`config.mk`:
```
export PLATFORM = ihp-sg13g2
export DESIGN_NAME = muldiv_sequencer
export DESIGN_NICKNAME = d
export VERILOG_FILES = /design/src/rtl/muldiv_pkg.sv /design/src/rtl/muldiv_step.sv /design/src/rtl/muldiv_sequencer.sv
export SDC_FILE = /design/constraint.sdc
export NUM_CORES = 1
export LEC_CHECK = 0
export BUFFER_PORTS_ARGS = -buffer_cell sg13g2_buf_2
export CORE_UTILIZATION = 58
export DETAILED_ROUTE_END_ITERATION = 7
export PLACE_DENSITY = 0.88
export SYNTH_ARGS = -nofsm -noshare
export SYNTH_HDL_FRONTEND = slang
export SYNTH_SLANG_ARGS = --single-unit
export TNS_END_PERCENT = 50
```
`constraint.sdc`:
```
create_clock -name clk -period 2.83 [get_ports clk]
set_input_delay 0.4245 -clock clk [delete_from_list [all_inputs] [get_ports clk]]
set_output_delay 0.4245 -clock clk [all_outputs]
set_load 0.01 [all_outputs]
```
`src/rtl/muldiv_pkg.sv`:
```
// Shared constants for the RV32 M-extension iterative multiply/divide unit.
package muldiv_pkg;

  localparam int XLEN_DEF = 32;

  // funct3 encodings; bit 2 selects divide, for divides bit 1 selects
  // remainder and bit 0 selects unsigned.
  localparam logic [2:0] F3_MUL    = 3'b000;
  localparam logic [2:0] F3_MULH   = 3'b001;
  localparam logic [2:0] F3_MULHSU = 3'b010;
  localparam logic [2:0] F3_MULHU  = 3'b011;
  localparam logic [2:0] F3_DIV    = 3'b100;
  localparam logic [2:0] F3_DIVU   = 3'b101;
  localparam logic [2:0] F3_REM    = 3'b110;
  localparam logic [2:0] F3_REMU   = 3'b111;

  // Sequencer state encoding.
  localparam logic [1:0] ST_IDLE = 2'd0;
  localparam logic [1:0] ST_CALC = 2'd1;
  localparam logic [1:0] ST_FIX  = 2'd2;
  localparam logic [1:0] ST_DONE = 2'd3;

  // Architecturally defined special results (32-bit view).
  localparam logic [31:0] DIV0_Q  = 32'hFFFF_FFFF;
  localparam logic [31:0] INT_MIN = 32'h8000_0000;

endpackage

```
`src/rtl/muldiv_step.sv`:
```
// One radix-2 iteration on the shared 2*XLEN accumulator.
// Multiply: acc = {partial_hi, multiplier_remaining}; add multiplicand to the
// upper half when the current multiplier bit is set, then shift right.
// Divide: acc = {partial_remainder, dividend_remaining/quotient}; shift left,
// trial-subtract the divisor, and shift in the quotient bit.
module muldiv_step #(
  parameter int XLEN = 32
) (
  input  logic [2*XLEN-1:0] i_acc,
  input  logic [XLEN-1:0]   i_opb,
  input  logic              i_is_div,
  output logic [2*XLEN-1:0] o_acc
);

  logic [XLEN:0] w_sum;
  logic [XLEN:0] w_rem_sh;
  logic [XLEN:0] w_diff;

  // Both algorithms computed side by side; is_div picks the next accumulator.
  always_comb begin
    w_sum    = {1'b0, i_acc[2*XLEN-1:XLEN]} + (i_acc[0] ? {1'b0, i_opb} : '0);
    w_rem_sh = i_acc[2*XLEN-1:XLEN-1];
    // Borrow out (bit XLEN) means the trial subtract failed; the running
    // remainder is always below the divisor, so no other overflow is possible.
    w_diff   = w_rem_sh - {1'b0, i_opb};
    if (i_is_div) begin
      if (!w_diff[XLEN]) o_acc = {w_diff[XLEN-1:0], i_acc[XLEN-2:0], 1'b1};
      else               o_acc = {w_rem_sh[XLEN-1:0], i_acc[XLEN-2:0], 1'b0};
    end else begin
      o_acc = {w_sum, i_acc[XLEN-1:1]};
    end
  end

endmodule

```
`src/rtl/muldiv_sequencer.sv`:
```
// Iterative RV32 M-extension unit: sign-magnitude front end, XLEN shift-add or
// restoring-divide steps, then sign fix-up and half/quotient/remainder select.
// Handshake: start is sampled only in IDLE; stall holds the pipeline from the
// launch cycle through FIX; done is a one-cycle pulse with result valid.
module muldiv_sequencer
  import muldiv_pkg::*;
#(
  parameter int XLEN         = XLEN_DEF,
  parameter bit FAST_SPECIAL = 1'b1
) (
  input  logic            clk,
  input  logic            rst,
  input  logic            start,
  input  logic [2:0]      funct3,
  input  logic [XLEN-1:0] rs1,
  input  logic [XLEN-1:0] rs2,
  input  logic            flush,
  output logic            busy,
  output logic            stall,
  output logic            done,
  output logic [XLEN-1:0] result,
  output logic [1:0]      dbg_state
);

  localparam int CW = $clog2(XLEN);
  localparam logic [XLEN-1:0] W_INT_MIN = {1'b1, {(XLEN-1){1'b0}}};

  logic [1:0]        r_state;
  logic [2:0]        r_f3;
  logic [2*XLEN-1:0] r_acc;
  logic [XLEN-1:0]   r_opb;
  logic              r_neg_main;
  logic              r_neg_rem;
  logic [CW-1:0]     r_cnt;
  logic              r_busy;
  logic              r_done;
  logic [XLEN-1:0]   r_result;

  logic              w_is_div, w_sgn_a, w_sgn_b, w_neg_a, w_neg_b;
  logic [XLEN-1:0]   w_mag_a, w_mag_b, w_special;
  logic              w_div0, w_ovf, w_fast, w_launch;
  logic [2*XLEN-1:0] w_step, w_prod;
  logic [XLEN-1:0]   w_quot, w_rem, w_fix;
  logic [1:0]        w_next;

  muldiv_step #(.XLEN(XLEN)) u_step (
    .i_acc    (r_acc),
    .i_opb    (r_opb),
    .i_is_div (r_f3[2]),
    .o_acc    (w_step)
  );

  // Launch decode: operand signedness, magnitudes and special-case detection.
  always_comb begin
    w_is_div  = funct3[2];
    w_sgn_a   = w_is_div ? ~funct3[0] : (funct3 != F3_MULHU);
    w_sgn_b   = w_is_div ? ~funct3[0] : ~funct3[1];
    w_neg_a   = w_sgn_a & rs1[XLEN-1];
    w_neg_b   = w_sgn_b & rs2[XLEN-1];
    w_mag_a   = w_neg_a ? -rs1 : rs1;
    w_mag_b   = w_neg_b ? -rs2 : rs2;
    w_div0    = (rs2 == '0);
    w_ovf     = ~funct3[0] & (rs1 == W_INT_MIN) & (rs2 == '1);
    w_fast    = FAST_SPECIAL & w_is_div & (w_div0 | w_ovf);
    w_launch  = (r_state == ST_IDLE) & start & ~flush;
    if (w_div0) w_special = funct3[1] ? rs1 : '1;
    else        w_special = funct3[1] ? '0 : W_INT_MIN;
  end

  // Final sign correction and selection of the architectural result.
  always_comb begin
    w_prod = r_neg_main ? -r_acc : r_acc;
    w_quot = r_neg_main ? -r_acc[XLEN-1:0] : r_acc[XLEN-1:0];
    w_rem  = r_neg_rem ? -r_acc[2*XLEN-1:XLEN] : r_acc[2*XLEN-1:XLEN];
    if (r_f3[2])             w_fix = r_f3[1] ? w_rem : w_quot;
    else if (r_f3 == F3_MUL) w_fix = w_prod[XLEN-1:0];
    else                     w_fix = w_prod[2*XLEN-1:XLEN];
  end

  // Next-state logic; flush wins over everything.
  always_comb begin
    w_next = r_state;
    if (flush) begin
      w_next = ST_IDLE;
    end else begin
      case (r_state)
        ST_IDLE: if (start) w_next = w_fast ? ST_DONE : ST_CALC;
        ST_CALC: if (r_cnt == '0) w_next = ST_FIX;
        ST_FIX:  w_next = ST_DONE;
        default: w_next = ST_IDLE;
      endcase
    end
  end

  // State, datapath and registered outputs.
  always_ff @(posedge clk or posedge rst) begin
    if (rst) begin
      r_state    <= ST_IDLE;
      r_f3       <= '0;
      r_acc      <= '0;
      r_opb      <= '0;
      r_neg_main <= 1'b0;
      r_neg_rem  <= 1'b0;
      r_cnt      <= '0;
      r_busy     <= 1'b0;
      r_done     <= 1'b0;
      r_result   <= '0;
    end else begin
      r_state <= w_next;
      r_busy  <= (w_next != ST_IDLE);
      r_done  <= (w_next == ST_DONE);
      if (w_launch) begin
        r_f3      <= funct3;
        r_acc     <= {{XLEN{1'b0}}, w_mag_a};
        r_opb     <= w_mag_b;
        // A zero divisor must leave the all-ones quotient un-negated.
        r_neg_main <= (w_neg_a ^ w_neg_b) & ~(w_is_div & w_div0);
        r_neg_rem  <= w_neg_a;
        r_cnt      <= CW'(XLEN - 1);
        if (w_fast) r_result <= w_special;
      end else if (!flush && r_state == ST_CALC) begin
        r_acc <= w_step;
        r_cnt <= r_cnt - 1'b1;
      end else if (!flush && r_state == ST_FIX) begin
        r_result <= w_fix;
      end
    end
  end

  assign stall     = w_launch | (r_state == ST_CALC) | (r_state == ST_FIX);
  assign busy      = r_busy;
  assign done      = r_done;
  assign result    = r_result;
  assign dbg_state = r_state;

endmodule

```
Word level (Yosys, flattened, before mapping)
Cells that the tools add are included.
{"block": "totals", "regBits": 142, "n_memories": 0, "in_bits": 71, "mem_bits_rw": 0, "out_inout_bits": 37, "latch_bits": 0, "word_cells": 83, "rom_bits": 0}
{"block": "op_classes", "n_shift": 0, "muxes": 29, "n_lt_le_gt_ge": 0, "div": 0, "mul": 0, "eq_ne": 8, "reduce_logical": 11, "addsub": 8, "bitwise": 17}
{"op": "two-way mux 32 bit", "n": 15}
{"op": "two-way mux 64 bit", "n": 5}
{"op": "negation 32 bit", "n": 4}
{"op": "equality test 32 bit, second input constant", "n": 2}
{"op": "negation 64 bit", "n": 1}
{"op": "adder 32 x 33 -> 33 bit", "n": 1}
{"op": "subtractor 33 x 32 -> 33 bit", "n": 1}
{"op": "zero test 32 bit", "n": 1}
{"op": "two-way mux 5 bit", "n": 2}
{"op": "AND 1 bit", "n": 9}
{"op": "two-way mux 2 bit", "n": 4}
{"op": "one-hot mux 2 bit (3 select lines)", "n": 1}
{"op": "nonzero test 2 bit", "n": 3}
{"op": "zero test 5 bit", "n": 1}
{"op": "subtractor 5 x 1 -> 5 bit, second input constant", "n": 1}
{"op": "equality test 2 bit, second input constant", "n": 2}
{"op": "!= test 2 bit, second input constant", "n": 2}
{"op": "NOT 1 bit", "n": 4}
{"op": "zero test 3 bit", "n": 1}
{"op": "!= test 3 x 2 -> 1 bit, second input constant", "n": 1}
{"op": "OR 1 bit", "n": 3}
{"op": "AND reduction 3 bit", "n": 1}
{"op": "equality test 2 x 1 -> 1 bit, second input constant", "n": 1}
{"op": "logical AND 1 bit", "n": 2}
{"op": "other kinds (4)", "n": 5}

Depth between registers and ports, before layout
Gate-level depths: netlist of run 1.
{"block": "logic_depth", "ltp_word": 10, "ltp_mapped": 21, "depth_no_buf": 14}

Cells and area by module
From an unflattened synthesis of run 1, not the netlist that was laid out.
{"block": "hier_totals", "cells_unflattened": 2451, "hier_area_um2": 30637.2}
{"module": "muldiv_sequencer", "area_each_um2": 19900.8, "n_inst": 1, "cells_each": 1443}
{"module": "muldiv_step", "area_each_um2": 10736.5, "n_inst": 1, "cells_each": 1008}

Least setup slack after synthesis of run 1
Ideal clock, no wire load.
{"block": "synth_timing", "path_kind": "input port to flip-flop", "from": "in rs2[1]", "to": "reg r_result[13], in the netlist result[13]", "slack_ps": 59, "setup_ps": 129, "n_path_buf": 7, "path_stages": 21, "arrival_ps": 2642, "path_cell_list": "buf_4 -> or4_1 -> buf_1 -> nor4_2 -> and4_1 -> buf_2 -> nand4_1 -> nor4_2 -> and4_1 -> buf_1 -> nand4_1 -> buf_2 -> nor2_1 -> a21oi_2 -> nor2_2 -> nand3_1 -> nand2_2 -> buf_8 -> buf_16 -> mux2_1 -> o21ai_1"}
{"block": "synth_between", "elab_chain_cells": 6}
{"element": "start, declared", "line": "muldiv_sequencer.sv:16", "rtl": "input logic [XLEN-1:0] rs2,"}
{"element": "equality test 32 bit", "line": "muldiv_sequencer.sv:63", "rtl": "w_ovf = ~funct3[0] & (rs1 == W_INT_MIN) & (rs2 == '1);"}
{"element": "AND 1 bit", "line": "muldiv_sequencer.sv:63"}
{"element": "OR 1 bit", "line": "muldiv_sequencer.sv:64", "rtl": "w_fast = FAST_SPECIAL & w_is_div & (w_div0 | w_ovf);"}
{"element": "AND 1 bit", "line": "muldiv_sequencer.sv:64"}
{"element": "!= test 2 bit (no source line)"}
{"element": "AND reduction 3 bit (no source line)"}
{"element": "end signal, assigned", "line": "muldiv_sequencer.sv:120", "rtl": "if (w_fast) r_result <= w_special;"}
{"element": "end signal, assigned", "line": "muldiv_sequencer.sv:125", "rtl": "r_result <= w_fix;"}
{"element": "end, declared", "line": "muldiv_sequencer.sv:37", "rtl": "logic [XLEN-1:0] r_result;"}
Parallel ways exist; a longest one is shown, timed or not. The select of a mux whose other input is x is not followed.
A chain may end at the register's enable or synchronous reset.

Final worst setup path of run 1
{"block": "layout_timing", "from": "reg r_acc[0]", "to": "reg r_result[16], in the netlist result[16]"}
{"block": "layout_between", "elab_chain_cells": 7}
{"element": "start, declared", "line": "muldiv_sequencer.sv:30", "rtl": "logic [2*XLEN-1:0] r_acc;"}
{"element": "start signal, assigned", "line": "muldiv_sequencer.sv:114", "rtl": "r_acc <= {{XLEN{1'b0}}, w_mag_a};"}
{"element": "start signal, assigned", "line": "muldiv_sequencer.sv:122", "rtl": "r_acc <= w_step;"}
{"element": "negation 64 bit / negation 32 bit (equally long branches)", "line": "muldiv_sequencer.sv:72, muldiv_sequencer.sv:73"}
{"element": "two-way mux 64 bit / two-way mux 32 bit (equally long branches)", "line": "muldiv_sequencer.sv:72, muldiv_sequencer.sv:73"}
{"element": "two-way mux 32 bit (on tied branches)", "line": "muldiv_sequencer.sv:76, muldiv_sequencer.sv:75"}
{"element": "two-way mux 32 bit *", "line": "muldiv_sequencer.sv:75", "rtl": "if (r_f3[2]) w_fix = r_f3[1] ? w_rem : w_quot;"}
{"element": "two-way mux 32 bit *", "line": "muldiv_sequencer.sv:124", "rtl": "end else if (!flush && r_state == ST_FIX) begin"}
{"element": "two-way mux 32 bit *", "line": "muldiv_sequencer.sv:121", "rtl": "end else if (!flush && r_state == ST_CALC) begin"}
{"element": "two-way mux 32 bit *", "line": "muldiv_sequencer.sv:112", "rtl": "if (w_launch) begin"}
Mark *: on every way between the ends. The rest lies on a longest branch, timed or not. The select of a mux whose other input is x is not followed.

==> metrics.yaml, run 1 <==
sta:
  skew_ns: 0.00731
  finalCriticalPeriod_ns: 2.81
  fin_hold_ws_ns: 0.210
  rsz0062_at_grt: "yes"
  tightest_slew_ns: 0.984
  slew_viol_final: 0
  setup-violations-final: 0
  drv_fanout: 1
  clock.fmax_mhz: 356
  timing.final.crit_share: 0.992
  slew_headroom: 0.608
  finalSetupTns_ns: 0
  setup_ws_ns: 0.0239
  hold_viol_final: 0
synthesis:
  synth.avg_cell_area_um2: 11.9
  synth_comb_area_leader: "simple AND/OR/NAND/NOR gates"
  yosysTopAreaCell: "dfrbpq_1"
  ys_seq_area_frac: 0.245
  synth_commonest_cells: "o21ai_1 (299), buf_1 (291), nand2_1 (256), nor2_1 (212), a21oi_1 (174)"
  synth.area.mux_share: 0.0102
  synth_area_leaders: "dfrbpq_1 (24%), o21ai_1 (9.5%), xnor2_1 (7.7%)"
  yosysMostFrequentCell: "o21ai_1"
  synth_area_mm2: 0.0284
  ys_warn_count: 1
  synthCells: 2393
  synth_compound_area_frac: 0.214
  synth_seq_cells: 142
  synth-xor-area-share: 0.112
  synth_fp_nets: 2464
  synthFlopType: "dfrbpq_1"
  synthSimpleGateAreaFrac: 0.298
  ys_types: 37
  synth_top_area_frac: 0.245
clocking:
  cts_buffers: 49
  holdBufCountCts: 0
  cts.htree.levels: 5
  root_buffer: "buf_8"
  cts_sinks: 142
  cts_tree: "built"
  path_clk_slew_ns: 0.03
  cts_buffer_depth: 3
  clkLatencyLatePin_ns: 0.38
die:
  die_area_mm2: 0.0658
  io_pins: 108
  core-area_mm2: 0.0484
  fp-row-count: 58
  die_y_um: 256
  die_w_um: 256
  well_tap_count: 0
  initial_core_util: 0.588
global_routing:
  grt_pass1_vias: 16800
  grt_use_total: 0.147
  grt_antenna_before_repair: 0
  grt_overflow: 0
  grt_pass1_wl_um: 114000
  grt_max_degree: 17
power:
  leakage_uw: 1.28
  power.density_mw_per_mm2: 400
  vdd_drop_max_v: 0.00880
routing:
  drc: 0
  vias: 18500
  postRouteAntennaNets: 0
  wirelength_um: 76200
  first_pass_iters: 5
  wire_per_inst_um: 29.5
  drt-vias-per-instance: 7.17
  drt_iter0_markers: 2049
worst_setup_path:
  cp_common_cell: "nor4_2"
  cp_cell_sequence: "nor4_2 > nand4_1 > buf_4 > nor4_2 > nand3_1 > or3_1 > or4_1 > nand2b_2 > buf_2 > or2_1 > o21ai_1 > xnor2_1 > nand2_1 > a22oi_1 > a21oi_1"
  crit_path_end_kind: "register"
  startpoint_type: "register"
  regToRegEndpoint: "result[16]"
  reg2reg_from: "r_acc[0]"
  cp_slowest_cell: "dfrbpq_1"
  path_class: "reg -> reg"
  worstPathArrival_ns: 3.05
  crit_fanout: 8
  crit_start: "r_acc[0]"
  reg2reg_depth: 15
  worst_ep_required_time_ns: 3.07
  ff2ff_setup_slack_ns: 0.02
  slowest_delay_ns: 0.27
place:
  dp_hpwl_um: 60300
  portBuffers: 107
  place_inst: 2503
  place_ws_ns: -0.246
  gp_congestion: 0.672
finish:
  final_layout_size_suffix_gt1_frac: 0.0913
  layout.nets: 2645
  instances_no_fill: 2586
  n_antenna_cell: 0
  area_growth_pct: 9.59
worst_hold_path:
  hold_path.class: "in -> reg"
  holdPathStages: 2
  hp-start: "flush"
  hold_path_end: "dbg_state[1]"
run_status:
  status: "finished with violations"
  violations: "fanout limit"
run:
  maxCapViolCount: 0
routing by layer:
metal,vias up,routed length [µm],GRT usage
Metal1,8557,-,-
Metal2,8347,33400,0.352
Metal3,1546,32200,0.226
Metal4,90,9510,0.0181
Metal5,-,1010,0.00471
through the flow:
| stage | util | total power, µW | cell area (µm²) |
|---|---|---|---|
| after floorplan | - | 7870 | 28500 |
| after global placement | 0.604 | 9270 | 29200 |
| after detailed placement | 0.604 | 9500 | 29200 |
| after CTS | 0.637 | 12000 | 30800 |
| after global routing | 0.644 | 13100 | 31200 |
| final | 0.644 | 12500 | 31200 |
critical path, delay by kind of cell, from the launching register on:
kind | cells | cell delay, ns
AO/OA/AOI/OAI | 3 | 0.41
XOR/XNOR | 1 | 0.18
AND/OR/NAND/NOR | 9 | 1.51
flip-flops | 1 | 0.27
buffers and inverters | 2 | 0.30
how the worst max path moves through the flow:
stage	to	cells after the start
5_1_grt	r_acc[35]	20
3_5_place_dp	result[4]	19
4_1_cts	r_acc[60]	16
3_3_place_gp	result[13]	17
6_report	result[16]	15
2_1_floorplan	result[13]	21
kinds of logic after synthesis:
kind of cell,after synthesis
compound gates,620
mux,16
xor+xnor,219
simple gates,963
flops,142
buf+inv,433
layout by cell type, fill, tap and decap left out, types with 38 or more instances in the layout:
cell type	count
buf_1	320
xnor2_1	151
o21ai_1	299
nor3_1	45
a22oi_1	80
dfrbpq_1	139
and2_1	38
a21oi_1	174
inv_1	105
xor2_1	68
nand2b_1	61
a221oi_1	46
buf_8	43
buf_2	127
nor2_1	210
nand2_1	256
nor2b_1	58
nand3_1	102
nand4_1	48
state kept, by name (all words and copies together) (netlist names):
register    cells
r_neg_rem       1
r_neg_main      1
r_opb          32
r_cnt           5
r_acc          64
result         32
busy            1
dbg_state       2
done            1
r_f3            3
power breakdown:
| part | total, µW | internal, µW | switching (µW) |
|---|---|---|---|
| Sequential | 3770 | 3370 | 404 |
| Combinational | 6210 | 2450 | 3750 |
| Clock | 2500 | 1690 | 811 |
| Total | 12500 | 7510 | 4970 |
timing repair:
| action | 4_1_cts | 5_1_grt |
|---|---|---|
| gates resized for setup | 0 | 27 |
| setup buffers | 0 | 20 |
| setup endpoints to repair | 0 | 46 |
cell type report:
cell class / instances / area [µm²]
fill: 2457 / 17200
inverter: 93 / 510
clock inverter: 14 / 76.2
clock buffer: 49 / 1500
multi-input combinational: 1818 / 18200
timing repair buffer: 470 / 3960
sequential: 142 / 6960
(Power assumes the default switching activity.)
==> run 2: changes to the inputs <==
- HOLD_SLACK_MARGIN: not set -> 0.06
- SYNTH_HIERARCHICAL: not set -> 1
==> metrics.yaml, run 2 <==
global_routing:
  grt_max_degree: 17  # unchanged
  grt_overflow: 0  # unchanged
  grt_pass1_vias: 18300  # was 16800
  grt_antenna_before_repair: 0  # unchanged
  grt_pass1_wl_um: 126000  # was 114000 µm
  grt_use_total: 0.152  # was 0.147
finish:
  largest_reg_flops: 64  # unchanged
  layout.nets: 2751  # was 2645
  area_growth_pct: 7.44  # was 9.59%
  top_register: "r_acc"  # unchanged
  final_cell_mix: "buf_1 (307), o21ai_1 (277), nand2_1 (235)"  # was buf_1 (320), o21ai_1 (299), nand2_1 (256)
  nFillCells: 2561  # was 2457
  final_common_cell: "buf_1"  # unchanged
  final_util: 0.633  # was 0.644
  n_antenna_cell: 0  # unchanged
  final_layout_size_suffix_gt1_frac: 0.102  # was 0.0913
die:
  die_w_um: 265  # was 256 µm
  fp-row-count: 60  # was 58
  io_pins: 108  # unchanged
  core-area_mm2: 0.0520  # was 0.0484 mm²
  die_y_um: 265  # was 256 µm
  initial_core_util: 0.589  # was 0.588
  die_area_mm2: 0.0701  # was 0.0658 mm²
  well_tap_count: 0  # unchanged
sta:
  drv_fanout: 1  # unchanged
  timing.final.crit_share: 0.977  # was 0.992
  tightest_slew_ns: 0.492  # was 0.984 ns
  setup-violations-final: 0  # unchanged
  finalSetupTns_ns: 0  # unchanged
  finalCriticalPeriod_ns: 2.77  # was 2.81 ns
  fin_hold_ws_ns: 0.206  # was 0.210 ns
  slew_viol_final: 0  # unchanged
  slew_headroom: 0.804  # was 0.608
  hold_viol_final: 0  # unchanged
  skew_ns: 0.00992  # was 0.00731 ns
  clock.fmax_mhz: 362  # was 356 MHz
power:
  leakage_uw: 1.42  # was 1.28 µW
  power.density_mw_per_mm2: 407  # was 400 mW/mm²
  vdd_drop_max_v: 0.00682  # was 0.00880 V
  power.total_uw: 13400  # was 12500 µW
clocking:
  cts_buffer_depth: 3  # unchanged
  clkLatencyLatePin_ns: 0.38  # about the same
  cts_sinks: 142  # unchanged
  path_clk_slew_ns: 0.03  # about the same
  cts.htree.levels: 5  # unchanged
  holdBufCountCts: 0  # unchanged
  root_buffer: "buf_8"  # unchanged
  cts_buffers: 49  # unchanged
  cts_tree: "built"  # unchanged
run_status:
  violations: "fanout limit"  # unchanged
  status: "finished with violations"  # unchanged
synthesis:
  yosysMostFrequentCell: "o21ai_1"  # unchanged
  ys_types: 42  # was 37
  synth_fp_nets: 2522  # was 2464
  ys_seq_area_frac: 0.227  # was 0.245
  synth_seq_cells: 142  # unchanged
  synth_area_leaders: "dfrbpq_1 (23%), o21ai_1 (8.2%), xnor2_1 (7.9%)"  # was dfrbpq_1 (24%), o21ai_1 (9.5%), xnor2_1 (7.7%)
  synthCells: 2451  # was 2393
  synth_commonest_cells: "o21ai_1 (277), nand2_1 (236), a21oi_1 (194), nor2_1 (186), xnor2_1 (167)"  # was o21ai_1 (299), buf_1 (291), nand2_1 (256), nor2_1 (212), a21oi_1 (174)
  synth_area_mm2: 0.0306  # was 0.0284 mm²
  synth.avg_cell_area_um2: 12.5  # was 11.9 µm²
  synth_top_area_frac: 0.227  # was 0.245
  yosysTopAreaCell: "dfrbpq_1"  # unchanged
  synthFlopType: "dfrbpq_1"  # unchanged
  ys_warn_count: 4  # was 1
routing:
  postRouteAntennaNets: 0  # unchanged
  metal2Wirelength_um: 35600  # was 33400 µm
  drc: 0  # unchanged
  wirelength_um: 84100  # was 76200 µm
  vias: 20400  # was 18500
  drt-vias-per-instance: 7.56  # was 7.17
  first_pass_iters: 5  # unchanged
  dr_wl_metal4_um: 13500  # was 9510 µm
  drt_iter0_markers: 2513  # was 2049
  dr_wl_metal3_um: 34600  # was 32200 µm
  wire_per_inst_um: 31.3  # was 29.5 µm
worst_setup_path:
  crit_path_end_kind: "register"  # unchanged
  crit_start: "r_acc[43]"  # was r_acc[0]
  startpoint_type: "register"  # unchanged
  reg2reg_depth: 20  # was 15
  ff2ff_setup_slack_ns: 0.06  # was 0.02 ns
  worst_ep_required_time_ns: 3.09  # was 3.07 ns
  regToRegEndpoint: "r_acc[32]"  # was result[16]
  worstPathArrival_ns: 3.03  # was 3.05 ns
  path_class: "reg -> reg"  # unchanged
  reg2reg_from: "r_acc[43]"  # was r_acc[0]
  crit_fanout: 8  # unchanged
place:
  gp_congestion: 0.612  # was 0.672
  portBuffers: 107  # unchanged
  dp_hpwl_um: 64200  # was 60300 µm
worst_hold_path:
  hold_path.class: "in -> reg"  # unchanged
  hp-start: "flush"  # unchanged
  holdPathStages: 2  # unchanged
  hold_path_end: "dbg_state[1]"  # unchanged
run:
  maxCapViolCount: 0  # unchanged
-- run 2: worst max-delay path by stage --
stage	to	depth (start not counted)
5_1_grt	r_acc[32]	19
2_1_floorplan	r_acc[59]	18
3_5_place_dp	r_acc[41]	18
3_3_place_gp	r_acc[62]	16
4_1_cts	r_acc[32]	18
6_report	r_acc[32]	20
-- run 2: layer usage --
metal	share of wire	track usage	vias up
Metal4	0.16	0.0392	99
Metal3	0.41	0.221	1844
Metal1	-	-	9091
Metal5	0.0055	0.000348	-
Metal2	0.42	0.363	9316
-- run 2: kinds of logic after synthesis --
kind of cell | after synthesis | share of synthesized area
AO/OA/AOI/OAI | 679 | 0.222
XOR/XNOR | 229 | 0.108
AND/OR/NAND/NOR | 931 | 0.280
multiplexers | 70 | 0.0415
buffers and inverters | 400 | 0.121
flip-flops | 142 | 0.227
-- run 2: critical path, stage by stage, from the launching register on --
cell and delay, ns:
dfrbpq_2 0.21, buf_8 0.09, nor2b_1 0.05, nand3b_1 0.20, nand4_1 0.10, nand3_1 0.16, a221oi_1 0.22, buf_4 0.19
a221oi_1 0.09, nor4_2 0.22, buf_1 0.13, and4_1 0.16, mux2_2 0.13, nor3_2 0.08, buf_8 0.11, buf_8 0.09
nand2_1 0.06, xor2_1 0.14, a21oi_2 0.09, a22oi_1 0.09, inv_1 0.05
-- run 2: repair_timing --
item                                    in CTS  in global routing
setup buffers                                2                 24
pin swaps                                    1                 21
endpoints found under the setup margin       8                 33
gates resized for setup                      0                 44
-- run 2: final cells by class --
class	instances	area, µm²	area share
inverter	140	789	0.0240
sequential	142	6980	0.212
multi-input combinational	1909	20100	0.610
timing repair buffer	438	3500	0.106
clock buffer	49	1500	0.0457
clock inverter	14	76.2	0.00231
-- run 2: power breakdown --
group          internal, µW  switching, µW
registers              3370            462
clock network          1690            809
logic                  2710           4370
total                  7760           5640
-- run 2: stage by stage --
stage               area (µm²)  instances  worst slack [ns]
floorplan                30600       2451             0.512
global placement         31000       2603             0.163
detailed placement       31000       2603            0.0128
CTS                      32600       2668          0.000617
global route             32900       2692           -0.0518
finish                   32900       2692            0.0639
==> run 3: changes to the inputs <==
- CORE_UTILIZATION: 58 -> 45
- MAX_ROUTING_LAYER: not set -> Metal4
- PLACE_DENSITY: 0.88 -> 0.72
==> metrics.yaml, run 3 (same netlist as run 2, synthesis figures left out) <==
run_status:
  status: "finished with violations"  # unchanged
  violations: "fanout limit"  # unchanged
global_routing:
  grt_overflow: 0  # unchanged
  grt_use_total: 0.166  # was 0.152
  grt_pass1_wl_um: 126000  # about the same
  grt_antenna_before_repair: 0  # unchanged
  grt_max_degree: 17  # unchanged
  grt_pass1_vias: 18200  # was 18300
clocking:
  cts_buffers: 49  # unchanged
  cts_sinks: 142  # unchanged
  cts.htree.levels: 5  # unchanged
  path_clk_slew_ns: 0.03  # about the same
  cts_buffer_depth: 3  # unchanged
  holdBufCountCts: 0  # unchanged
  cts_tree: "built"  # unchanged
  root_buffer: "buf_8"  # unchanged
  clkLatencyLatePin_ns: 0.38  # about the same
sta:
  skew_ns: 0.00692  # was 0.00992 ns
  setup-violations-final: 0  # unchanged
  setup_ws_ns: 0.148  # was 0.0639 ns
  hold_viol_final: 0  # unchanged
  slew_headroom: 0.756  # was 0.804
  clock.fmax_mhz: 373  # was 362 MHz
  drv_fanout: 1  # unchanged
  tightest_slew_ns: 0.611  # was 0.492 ns
  slew_viol_final: 0  # unchanged
  timing.final.crit_share: 0.948  # was 0.977
  finalCriticalPeriod_ns: 2.68  # was 2.77 ns
  rsz0062_at_grt: "yes"
die:
  fp-row-count: 68  # was 60
  die_y_um: 296  # was 265 µm
  die_area_mm2: 0.0876  # was 0.0701 mm²
  core-area_mm2: 0.0670  # was 0.0520 mm²
  initial_core_util: 0.457  # was 0.589
  well_tap_count: 0  # unchanged
  io_pins: 108  # unchanged
  die_w_um: 296  # was 265 µm
worst_setup_path:
  worst_ep_required_time_ns: 3.09  # about the same
  crit_path_end_kind: "register"  # unchanged
  regToRegEndpoint: "r_acc[62]"  # was r_acc[32]
  ff2ff_setup_slack_ns: 0.15  # was 0.06 ns
  crit_start: "r_opb[3]"  # was r_acc[43]
  reg2reg_from: "r_opb[3]"  # was r_acc[43]
  cp_num_buf_inv: 3  # was 6
  path_class: "reg -> reg"  # unchanged
  slowest_delay_ns: 0.26  # was 0.22 ns
  worstPathArrival_ns: 2.94  # was 3.03 ns
  cp_cell_sequence: "buf_1 > or2_2 > o21ai_1 > a221oi_1 > buf_2 > or2_2 > a21o_1 > a221oi_1 > nor2_1 > nor4_1 > or4_1 > nand4_1 > nand4_1 > mux2_1 > nor4_2 > a22oi_1 > inv_1"  # was buf_8 > nor2b_1 > nand3b_1 > nand4_1 > nand3_1 > a221oi_1 > buf_4 > a221oi_1 > nor4_2 > buf_1 > and4_1 > mux2_2 > nor3_2 > buf_8 > buf_8 > nand2_1 > xor2_1 > a21oi_2 > a22oi_1 > inv_1
  reg2reg_depth: 17  # was 20
  cp_slowest_cell: "a221oi_1"  # unchanged
  critPathTopFamily: "simple AND/OR/NAND/NOR gates"  # unchanged
  startpoint_type: "register"  # unchanged
  crit_fanout: 7  # was 8
finish:
  instances_no_fill: 2683  # was 2692
  largest_reg_flops: 64  # unchanged
  final_util: 0.489  # was 0.633
  n_antenna_cell: 0  # unchanged
  area_growth_pct: 6.99  # was 7.44%
  layout.nets: 2742  # was 2751
  final_common_cell: "buf_1"  # unchanged
  final_cell_mix: "buf_1 (297), o21ai_1 (277), nand2_1 (236)"  # was buf_1 (307), o21ai_1 (277), nand2_1 (235)
  top_register: "r_acc"  # unchanged
  final_layout_size_suffix_gt1_frac: 0.0947  # was 0.102
power:
  p_comb_frac: 0.516  # was 0.528
  swShare: 0.414  # was 0.421
  power.total_uw: 13100  # was 13400 µW
  internal_power_uw: 7680  # was 7760 µW
  p_seq_frac: 0.292  # was 0.285
  leakage_uw: 2.29  # was 1.42 µW
  clkPwrFrac: 0.192  # was 0.187
  power.density_mw_per_mm2: 400  # was 407 mW/mm²
  power_switching_uw: 5430  # was 5640 µW
  vdd_drop_max_v: 0.0126  # was 0.00682 V
routing:
  drc: 0  # unchanged
  wirelength_um: 82900  # was 84100 µm
  wire_per_inst_um: 30.9  # was 31.3 µm
  vias: 19300  # was 20400
  first_pass_iters: 5  # unchanged
  drt_iter0_markers: 1504  # was 2513
  drt-vias-per-instance: 7.18  # was 7.56
  postRouteAntennaNets: 0  # unchanged
worst_hold_path:
  hp-start: "flush"  # unchanged
  hold_path_end: "dbg_state[1]"  # unchanged
  hold_path.class: "in -> reg"  # unchanged
  holdPathStages: 2  # unchanged
run:
  maxCapViolCount: 0  # unchanged
place:
  place_inst: 2606  # was 2603
  gp_congestion: 0.690  # was 0.612
  place_ws_ns: 0.0583  # was 0.0128 ns
  portBuffers: 107  # unchanged
  dp_hpwl_um: 66600  # was 64200 µm
[run 3: cell count changes in the layout (fill, tap and decap cells not counted), sizes merged]
cell / change
buf: -9
[run 3: worst reg2reg max path: cells and delay by family, from the launching register on]
| family | cells | stage delay, ns |
|---|---|---|
| and+or+nand+nor | 8 | 1.18 |
| AOI/OAI and AO/OA | 5 | 0.70 |
| muxes | 1 | 0.18 |
| buffers and inverters | 3 | 0.31 |
| DFF | 1 | 0.21 |
[run 3: repair_timing]
| item | CTS | global route |
|---|---|---|
| setup endpoints to repair | 0 | 32 |
| gates resized for setup | 0 | 17 |
| setup buffers | 0 | 14 |
[run 3: power groups by stage]
stage,sequential (µW),combinational [µW],clock [µW]
after detailed placement,3830,6450,0
after global routing,3890,7320,2630
after global placement,3810,6300,0
final,3840,6760,2520
after CTS,3810,6510,2520
after floorplan,3590,5360,0
[run 3: routing by layer]
metal,up-vias,routed length [µm],track usage
Metal5,-,0,-
Metal4,0,8180,0.0147
Metal3,1161,37100,0.189
Metal2,9030,37700,0.287
Metal1,9072,-,-
[run 3: worst max-delay path by stage]
stage	end	depth (start not counted)
2_1_floorplan	r_acc[59]	18
3_3_place_gp	r_acc[62]	15
3_5_place_dp	r_acc[47]	18
4_1_cts	r_acc[47]	18
5_1_grt	r_acc[62]	16
6_report	r_acc[62]	17
[run 3: final cells by class]
cell class,count,area (µm²)
flip-flops and latches,142,6970
fillers,4122,34200
clock buffers,49,1500
clock inverters,14,76.2
multi-input cells,1909,20000
inverters,140,789
repair buffers,429,3450
[run 3: metrics by stage]
step	hold slack, ns	setup TNS, ns	instance area [µm²]
6_report	0.207	0	32800
3_5_place_dp	0.283	0	31000
4_1_cts	0.169	0	32600
2_1_floorplan	0.260	0	30600
5_1_grt	0.178	-0.0614	32800
3_3_place_gp	0.275	0	31000
